==> config.mk <==
export PLATFORM = ihp-sg13g2
export DESIGN_NAME = regfile_mem_sequencer
export DESIGN_NICKNAME = d
export VERILOG_FILES = /design/src/rtl/regfile_mem_sequencer.sv
export SDC_FILE = /design/constraint.sdc
export NUM_CORES = 1
export LEC_CHECK = 0
export BUFFER_PORTS_ARGS = -buffer_cell sg13g2_buf_2
export CAP_MARGIN = 40
export CORE_MARGIN = 22
export CORE_UTILIZATION = 46
export DETAILED_ROUTE_END_ITERATION = 6
export HOLD_SLACK_MARGIN = 0.1
export PLACE_DENSITY = 0.79
export SETUP_SLACK_MARGIN = 0.15
export SLEW_MARGIN = 15
export SYNTH_ARGS = -nofsm -noshare
export SYNTH_HDL_FRONTEND = slang
export SYNTH_SLANG_ARGS = --single-unit
==> constraint.sdc <==
create_clock -name clk -period 1.67 [get_ports clk]
set_input_delay 0.334 -clock clk [delete_from_list [all_inputs] [get_ports clk]]
set_output_delay 0.334 -clock clk [all_outputs]
set_load 0.05 [all_outputs]
==> src/rtl/regfile_mem_sequencer.sv <==
// Block store/load sequencer between the 8-entry register file and data memory.
// Optional build macro REG7_XFER_EN: when defined, mask bit 7 (PC) is transferred too.
module regfile_mem_sequencer #(
  parameter int W = 32
) (
  input  logic         clk,
  input  logic         rst,
  input  logic         start,
  input  logic         dir,
  input  logic [7:0]   reg_mask,
  input  logic [W-1:0] base_addr,
  output logic         busy,
  output logic         done,
  output logic [W-1:0] end_addr,
  output logic [2:0]   rf_add,
  input  logic [W-1:0] rf_rdata,
  output logic         rf_we,
  output logic [W-1:0] rf_wdata,
  output logic         mem_req,
  output logic         mem_we,
  output logic [W-1:0] mem_addr,
  output logic [W-1:0] mem_wdata,
  input  logic         mem_ack,
  input  logic [W-1:0] mem_rdata
);

  typedef enum logic [1:0] {
    S_IDLE = 2'd0,
    S_REQ  = 2'd1,
    S_WB   = 2'd2,
    S_DONE = 2'd3
  } state_t;

`ifdef REG7_XFER_EN
  localparam logic [7:0] CAP_MASK = 8'hFF;
`else
  localparam logic [7:0] CAP_MASK = 8'h7F;
`endif

  function automatic logic [2:0] lowest_set(input logic [7:0] m);
    lowest_set = 3'd0;
    for (int i = 7; i >= 0; i--) begin
      if (m[i]) lowest_set = 3'(i);
    end
  endfunction

  state_t       state_r, state_s;
  logic [7:0]   mask_r, mask_s, cap_mask_s, left_s;
  logic         dir_r, dir_s;
  logic [W-1:0] addr_r, addr_s;
  logic [2:0]   idx_r, idx_s;
  logic [W-1:0] rdata_r, rdata_s;
  logic [W-1:0] end_r, end_s;
  logic         busy_r, busy_s, done_r, done_s;
  logic         mem_req_r, mem_req_s, mem_we_r, mem_we_s, rf_we_r, rf_we_s;

  // State and datapath registers; an async reset abandons any outstanding beat.
  always_ff @(posedge clk or negedge rst) begin
    if (!rst) begin
      state_r   <= S_IDLE;
      mask_r    <= 8'd0;
      dir_r     <= 1'b0;
      addr_r    <= '0;
      idx_r     <= 3'd0;
      rdata_r   <= '0;
      end_r     <= '0;
      busy_r    <= 1'b0;
      done_r    <= 1'b0;
      mem_req_r <= 1'b0;
      mem_we_r  <= 1'b0;
      rf_we_r   <= 1'b0;
    end else begin
      state_r   <= state_s;
      mask_r    <= mask_s;
      dir_r     <= dir_s;
      addr_r    <= addr_s;
      idx_r     <= idx_s;
      rdata_r   <= rdata_s;
      end_r     <= end_s;
      busy_r    <= busy_s;
      done_r    <= done_s;
      mem_req_r <= mem_req_s;
      mem_we_r  <= mem_we_s;
      rf_we_r   <= rf_we_s;
    end
  end

  // Next-state and datapath update: the mask shrinks one bit per accepted beat.
  always_comb begin
    state_s    = state_r;
    mask_s     = mask_r;
    dir_s      = dir_r;
    addr_s     = addr_r;
    idx_s      = idx_r;
    rdata_s    = rdata_r;
    end_s      = end_r;
    cap_mask_s = reg_mask & CAP_MASK;
    left_s     = mask_r & ~(8'd1 << idx_r);
    case (state_r)
      S_IDLE: begin
        if (start) begin
          mask_s  = cap_mask_s;
          dir_s   = dir;
          addr_s  = base_addr;
          idx_s   = lowest_set(cap_mask_s);
          state_s = (|cap_mask_s) ? S_REQ : S_DONE;
        end else begin
          state_s = S_IDLE;
        end
      end
      S_REQ: begin
        if (mem_ack) begin
          addr_s = addr_r + W'(32'd4);
          mask_s = left_s;
          if (dir_r) begin
            rdata_s = mem_rdata;
            state_s = S_WB;
          end else if (|left_s) begin
            idx_s   = lowest_set(left_s);
            state_s = S_REQ;
          end else begin
            state_s = S_DONE;
          end
        end else begin
          state_s = S_REQ;
        end
      end
      S_WB: begin
        if (|mask_r) begin
          idx_s   = lowest_set(mask_r);
          state_s = S_REQ;
        end else begin
          state_s = S_DONE;
        end
      end
      S_DONE:  state_s = S_IDLE;
      default: state_s = S_IDLE;
    endcase
    if (state_s == S_DONE) begin
      end_s = addr_s;
    end else begin
      end_s = end_r;
    end
  end

  // Output decode from the next state so every control output is registered.
  always_comb begin
    busy_s    = 1'b0;
    done_s    = 1'b0;
    mem_req_s = 1'b0;
    mem_we_s  = 1'b0;
    rf_we_s   = 1'b0;
    case (state_s)
      S_REQ: begin
        busy_s    = 1'b1;
        mem_req_s = 1'b1;
        mem_we_s  = ~dir_s;
      end
      S_WB: begin
        busy_s  = 1'b1;
        rf_we_s = 1'b1;
      end
      S_DONE:  done_s = 1'b1;
      default: busy_s = 1'b0;
    endcase
  end

  assign busy      = busy_r;
  assign done      = done_r;
  assign end_addr  = end_r;
  assign rf_add    = idx_r;
  assign rf_we     = rf_we_r;
  assign rf_wdata  = rdata_r;
  assign mem_req   = mem_req_r;
  assign mem_we    = mem_we_r;
  assign mem_addr  = addr_r;
  // Store data flows straight from the register file read port during a write beat.
  assign mem_wdata = (mem_req_r && mem_we_r) ? rf_rdata : '0;

endmodule

==> qor_table.md, run 1 <==
| Item | Reported | Unit |
| --- | --- | --- |
| Maximum net fanout on the critical path | 6 | - |
| Synth Instances | 609 | - |
| Mean cell area of the mapped netlist | 17.5 | sq um |
| Endpoint class of the critical path | register | - |
| Post-route DRC violation count | 0 | - |
| Maximum clock insertion buffer count | 3 | - |
| Clock slew at reported path FFs | 20 | ps |
| Fmax | 612 | MHz |
| Routed wire length per instance | 30.5 | microns |
| Number of synthesis warnings | 1 | - |
| Sequential fraction of design power | 0.371 | - |
| Number of distinct standard cells referenced by the synthesized netlist | 30 | - |
| Final clock period utilization by the worst path | 0.979 | - |
| Routability congestion estimate from global placement | 0.646 | - |
| Core Area | 22900 | sq um |
| Largest cells by area after synthesis | dfrbpq_1 53%, mux2_1 11%, and2_1 3.7%, o21ai_1 3.7%, nor2_1 3.6% | - |
| Leakage component of the power | 614 | nW |
| Switching power as a share of total power | 0.361 | - |
| Global-route track usage on Metal4 | 0 | - |
| Final Max Tran Viols | 0 | - |
| Setup Viol. Count Final | 0 | - |
| Worst hold path type | in2reg | - |
| Cell taking the most area after synthesis | dfrbpq_1 | - |
| Int Power | 10.7 | mW |
| Vias in the first global route | 5852 | - |
| H-tree depth reported by CTS | 5 | - |
| Number of max-fanout violations in the final report | 1 | - |
| Wire length of the first global-routing pass | 43.6 | mm |
| Combined global-route utilization of all metal layers | 0.100 | - |
| Placed instance count | 890 | - |
| Fill cell instance count of the final layout | 1064 | - |
| Portion of the post-synthesis area used by sequential elements | 0.529 | - |
| Outcome | finished with violations | - |
| Number of hold buffers added after CTS | 0 | - |
| Routing usage on Metal2 | 0.254 | - |
| Unrepaired setup endpoints after global routing | yes | - |
| Switching power | 6.04 | mW |
| Largest net degree at the start of global routing | 17 | - |
| Worst setup path class | reg2reg | - |
| Number of tap cells added at floorplan | 0 | - |
| Relative max-transition margin | 0.885 | - |
| Origin of the worst min-delay path | mem_rdata[4] | - |
| Max-capacitance violation count | 0 | - |
| Vias per cell | 5.96 | - |
| Number of antenna repair diodes | 0 | - |
| Design Power | 16.7 | mW |
| Measured slew at the worst slew-check pin | 288 | ps |
| Critical path required time | 1910 | ps |
| Number of DRC violations after detailed-routing iteration 0 | 384 | - |
| Detail Placement HPWL | 23.1 | mm |
| Peak supply drop | 17700 | uV |
| Peak-usage layer in the global routing report | Metal2 | - |
| Number of hold-slack violations in the final timing report | 0 | - |
| Via count | 5867 | - |
| Comb power frac | 0.390 | - |
| Die height | 196 | microns |
| Routed wire length | 30.0 | mm |
| Number of antenna violations at the first check in global routing | 0 | - |
| Clock tree root buffer cell | buf_8 | - |
| Final std cells w/o fill | 984 | - |
| Total nets after synthesis | 718 | - |
| Mapped cell area | 10700 | sq um |
| Violations in the final reports | fanout limit | - |
| Count of boundary I/O pins | 245 | - |
| Detailed-router iteration count before antenna repair | 5 | - |
| Core occupancy in the finished layout | 0.666 | - |
| Setup crit start kind | register | - |
| Share of the synthesized area in the top cell type | 0.529 | - |
| Fraction of final layout cells with drive strength greater than 1 | 0.346 | - |
| Maximum clock skew at final layout | 14.8 | ps |
| Post-route ant nets | 0 | - |
| #FFs+latches synth | 115 | - |
| Global Route Metal3 Usage | 0.157 | - |
| Arrival time at the worst endpoint | 1880 | ps |
| Row Count | 40 | - |
| Die outline width | 196 | microns |
| Clock insertion delay at the later pin of the skew report | 370 | ps |
| Total congestion overflow after global routing | 0 | - |
| Share of power burned in the clock network | 0.239 | - |
| Post-route minimum period | 1640 | ps |
| CTS buffer count | 49 | - |
| Reg2Reg Launch Point | rf_add[0] | - |
| Layout-stage area growth over the synthesis result | 43.3 | % |
| Final #Nets | 1081 | - |
| Total Die Area | 38500 | sq um |
| Clock tree from TritonCTS | built | - |
| Count of clock tree sinks | 115 | - |
| Port Buf Inserts | 243 | - |
| Pwr Density | 1090 | nW/um^2 |
| Critical path startpoint | rf_add[0] | - |
| Effective utilization at floorplan | 0.465 | - |
-- registers in the layout, indices dropped and copies added, names as in the netlist, 2 cells and up --
name	flops
end_addr	32
mask_r	8
mem_addr	32
rf_add	3
rf_wdata	32
state_r	2
-- worst paths after layout --
path                                 to  slack [ps]  depth (start not counted)
max                        end_addr[30]          30                          7
min                         rf_wdata[4]         160                          2
max reg2reg                end_addr[30]          30                          7
min reg2reg                 end_addr[2]         300                          2
max in group asynchronous   mem_addr[9]         980                          3
min in group asynchronous   end_addr[5]         190                          1
-- routing by layer --
layer	wire, microns	up-vias
Metal5	5	-
Metal4	933	2
Metal3	13200	168
Metal2	15900	2743
Metal1	-	2954
-- synth_stat cells --
cell        n
nor2_1     53
or3_1       1
nor3_1     10
nand2_1    37
a21oi_1    27
nor4_2      2
inv_1      37
nand2b_1   18
buf_1      35
buf_4       2
nand3_1    22
and3_1      2
a21o_1      3
or3_2       1
nor2b_1     7
xor2_1      1
buf_2       5
o21ai_1    43
mux2_1     66
or2_1      13
xnor2_1     1
and2_1     44
a221oi_1   20
or4_1       4
dfrbpq_1  115
nor4_1      8
and4_1      5
nand4_1    11
mux2_2      1
a22oi_1    15
-- worst max-delay path, stage by stage (launching register included) --
cell and delay [ps]:
dfrbpq_2 220, mux2_1 180, o21ai_1 150, nand4_1 180
a221oi_1 270, buf_4 220, buf_1 120, mux2_1 180
-- area by class of cell --
class,instances,area [sq um],area share
clock buffer,50,1510,0.0990
inverter,37,201,0.0132
timing repair buffer,354,3280,0.215
sequential,115,5650,0.370
clock inverter,13,70.8,0.00463
multi-input combinational,415,4560,0.299
-- power groups by stage --
stage	Sequential, mW	Combinational [mW]	Clock (mW)
2_1_floorplan	7.88	2.50	0
3_3_place_gp	6.16	6.12	0
3_5_place_dp	6.19	6.21	0
4_1_cts	6.19	6.34	4.03
5_1_grt	6.31	6.91	4.19
6_report	6.20	6.53	4.00
-- placed cells by master (no fill, tap or decap), types with 5 or more instances in the layout --
cell	count
dfrbpq_2	11
and4_1	5
o21ai_1	43
nor3_1	10
buf_2	241
nor2b_1	6
nor4_1	6
buf_8	41
buf_1	91
mux2_1	66
nand2b_1	17
buf_16	17
and2_1	43
a221oi_1	20
nand2_1	36
or2_1	13
inv_1	50
a22oi_1	15
nand3_1	22
a21oi_1	23
buf_4	14
nor2_1	51
dfrbpq_1	104
nand4_1	11
-- repair_timing --
action,4_1_cts,5_1_grt
cloned,0,0
pin swaps,8,10
resized for setup,14,18
setup endpoints to repair,62,50
setup buffers,13,18
-- metrics by stage --
step / hold WS (ps) / instance area, sq um / TNS [ps] / worst slack (ps)
finish: 162 / 15300 / 0 / 34.9
global route: 140 / 15300 / -17.9 / -17.9
CTS: 142 / 15000 / 0 / 127
detailed placement: 299 / 13200 / -2230 / -109
global placement: 291 / 13200 / -1280 / -69.4
floorplan: 295 / 10700 / 0 / 127
-- cells by family after synthesis --
kind of cell	synth area share
mux	0.114
buf+inv	0.0497
compound gates	0.106
xor+xnor	0.00272
flops	0.529
simple gates	0.199
Power figures use the tool's default switching activity.
==> run 2: changes to the inputs <==
--- a/config.mk
+++ b/config.mk
@@ -7,11 +7,13 @@
 export LEC_CHECK = 0
 export BUFFER_PORTS_ARGS = -buffer_cell sg13g2_buf_2
 export CAP_MARGIN = 40
+export CELL_PAD_IN_SITES_DETAIL_PLACEMENT = 1
+export CELL_PAD_IN_SITES_GLOBAL_PLACEMENT = 2
 export CORE_MARGIN = 22
-export CORE_UTILIZATION = 46
+export CORE_UTILIZATION = 29
 export DETAILED_ROUTE_END_ITERATION = 6
 export HOLD_SLACK_MARGIN = 0.1
-export PLACE_DENSITY = 0.79
+export PLACE_DENSITY_LB_ADDON = 0.1
 export SETUP_SLACK_MARGIN = 0.15
 export SLEW_MARGIN = 15
 export SYNTH_ARGS = -nofsm -noshare
==> run 2 against run 1 <==
- the flow still finishes with violations (fanout limit)
- via count is 1.8% higher
- die area increased by 44%
- clock skew shrank 3.5 ps
- sequential share of layout area is 1.9 points lower
- critical endpoint is now end_addr[12]
- critical path depth increased by 1
- routed wire length grew 24%
- hold slack worse by 12 ps
- maximum frequency up 3.9%
- cell count increased by 3.3%
==> qor_table.md, run 2 (synthesis results as in run 1) <==
| Item | Reported | Unit |
| --- | --- | --- |
| Final #Nets | 1113 | - |
| Setup slack of the worst register-to-register path | 100 | ps |
| Number of max-fanout violations in the final report | 1 | - |
| Detailed-router iteration count before antenna repair | 4 | - |
| Maximum clock insertion buffer count | 3 | - |
| Setup Viol. Count Final | 0 | - |
| Routed length on Metal3 | 16.1 | mm |
| Post-route ant nets | 0 | - |
| Largest net degree at the start of global routing | 17 | - |
| Max-capacitance violation count | 0 | - |
| Worst hold path type | in2reg | - |
| Critical path required time | 1920 | ps |
| Worst setup path class | reg2reg | - |
| Row Count | 50 | - |
| Worst Hold Path EP | rf_wdata[11] | - |
| Number of DRC violations after detailed-routing iteration 0 | 336 | - |
| H-tree depth reported by CTS | 5 | - |
| Reg2Reg Launch Point | rf_add[0] | - |
| Placed instance count | 907 | - |
| Maximum net fanout on the critical path | 8 | - |
| Total congestion overflow after global routing | 0 | - |
| Effective utilization at floorplan | 0.294 | - |
| Arrival time at the worst endpoint | 1820 | ps |
| Hold Path Depth | 2 | - |
| CTS buffer count | 49 | - |
| Layout-stage area growth over the synthesis result | 50.9 | % |
| Pwr Density | 1080 | nW/um^2 |
| Routability congestion estimate from global placement | 0.669 | - |
| Violations in the final reports | fanout limit | - |
| Die outline width | 236 | microns |
| Number of hold-slack violations in the final timing report | 0 | - |
| Post-route minimum period | 1570 | ps |
| Peak supply drop | 15000 | uV |
| Clock tree from TritonCTS | built | - |
| Vias in the first global route | 6419 | - |
| Vias per cell | 5.88 | - |
| Final clock period utilization by the worst path | 0.942 | - |
| Unrepaired setup endpoints after global routing | yes | - |
| Clock slew at reported path FFs | 20 | ps |
| Via count | 5975 | - |
| Fill cell instance count of the final layout | 2467 | - |
| Endpoint of the worst-slack reg-to-reg timing path | end_addr[12] | - |
| Detail Placement HPWL | 29.7 | mm |
| Number of antenna violations at the first check in global routing | 0 | - |
| Leakage component of the power | 1310 | nW |
| Final std cells w/o fill | 1016 | - |
| Port Buf Inserts | 243 | - |
| Relative max-transition margin | 0.905 | - |
| Number of hold buffers added after CTS | 0 | - |
| Measured slew at the worst slew-check pin | 239 | ps |
| Fraction of final layout cells with drive strength greater than 1 | 0.369 | - |
| Die height | 236 | microns |
| Endpoint class of the critical path | register | - |
| Wire length of the first global-routing pass | 51.9 | mm |
| Routed length on Metal4 | 256 | microns |
| Clock tree root buffer cell | buf_8 | - |
| Number of tap cells added at floorplan | 0 | - |
| Clock insertion delay at the later pin of the skew report | 370 | ps |
| Core occupancy in the finished layout | 0.444 | - |
| Maximum clock skew at final layout | 11.3 | ps |
| Outcome | finished with violations | - |
| Routed wire length per instance | 36.7 | microns |
| Post-route DRC violation count | 0 | - |
| Origin of the worst min-delay path | mem_rdata[11] | - |
| Leading cell types in the layout, fill and taps excluded | 237 x buf_2, 103 x dfrbpq_1, 98 x buf_1 | - |
| Core Area | 36200 | sq um |
| Post-route Metal2 wirelength | 21.0 | mm |
| Number of antenna repair diodes | 0 | - |
| Count of clock tree sinks | 115 | - |
| Combined global-route utilization of all metal layers | 0.0857 | - |
| Routed wire length | 37.3 | mm |
| Setup crit start kind | register | - |
| Fmax | 636 | MHz |
| Total Die Area | 55600 | sq um |
| Count of boundary I/O pins | 245 | - |
| Minimum hold slack | 149 | ps |
| Register-to-Register Path Depth | 8 | - |
| Leading cell type in the layout, fill and taps excluded | buf_2 | - |
| Final Max Tran Viols | 0 | - |
[run 2: cell types whose count changed in the layout (fill, tap and decap cells not counted), sizes merged]
cell and delta:
buf +32
[run 2: how the worst max path moves through the flow]
stage                startpoint      endpoint  slack, ps  depth (start not counted)
floorplan             rf_add[0]  end_addr[19]        130                          9
global placement    reg_mask[3]   end_addr[7]       -170                          9
CTS                   rf_add[0]  end_addr[31]        100                          8
detailed placement  reg_mask[3]  end_addr[31]       -210                          9
finish                rf_add[0]  end_addr[12]        100                          8
global route          rf_add[0]  end_addr[11]        -30                          8
[run 2: stage by stage]
stage	TNS [ps]	total power [mW]	instance area [sq um]	setup WS (ps)
3_3_place_gp	-4770	12.7	13400	-171
3_5_place_dp	-5860	12.8	13400	-212
2_1_floorplan	0	10.4	10700	127
6_report	0	17.3	16100	96.5
4_1_cts	0	17.1	15500	97.0
5_1_grt	-391	18.1	16100	-29.8
[run 2: final cells by class]
type / count / area (sq um) / share of cell area
flip-flops and latches: 115 / 5660 / 0.352
multi-input cells: 415 / 4600 / 0.286
repair buffers: 386 / 4050 / 0.252
clock buffers: 50 / 1510 / 0.0940
inverters: 37 / 203 / 0.0126
clock inverters: 13 / 70.8 / 0.00440
[run 2: power by group]
part	switching [mW]	internal, mW
Clock	1.15	2.86
Sequential	0.651	5.54
Combinational	4.47	2.64
[run 2: metal layers]
metal   global-route usage  up-vias  share of wire
Metal4            0.000637        0         0.0069
Metal5                   0        -              0
Metal1                   -     3019              -
Metal3               0.131       48           0.43
Metal2               0.221     2908           0.56
[run 2: worst max-delay path: stages, from the launching register on]
cell and delay [ps]:
dfrbpq_2 190, buf_8 80, mux2_1 150, o21ai_1 180, nand4_1 190, a221oi_1 220, buf_8 170, buf_2 100
mux2_1 150
[run 2: timing repair]
| item | 4_1_cts | 5_1_grt |
|---|---|---|
| pin swaps | 11 | 21 |
| setup endpoints to repair | 50 | 99 |
| cloned | 0 | 0 |
| gates resized for setup | 37 | 65 |
| setup buffers | 14 | 32 |
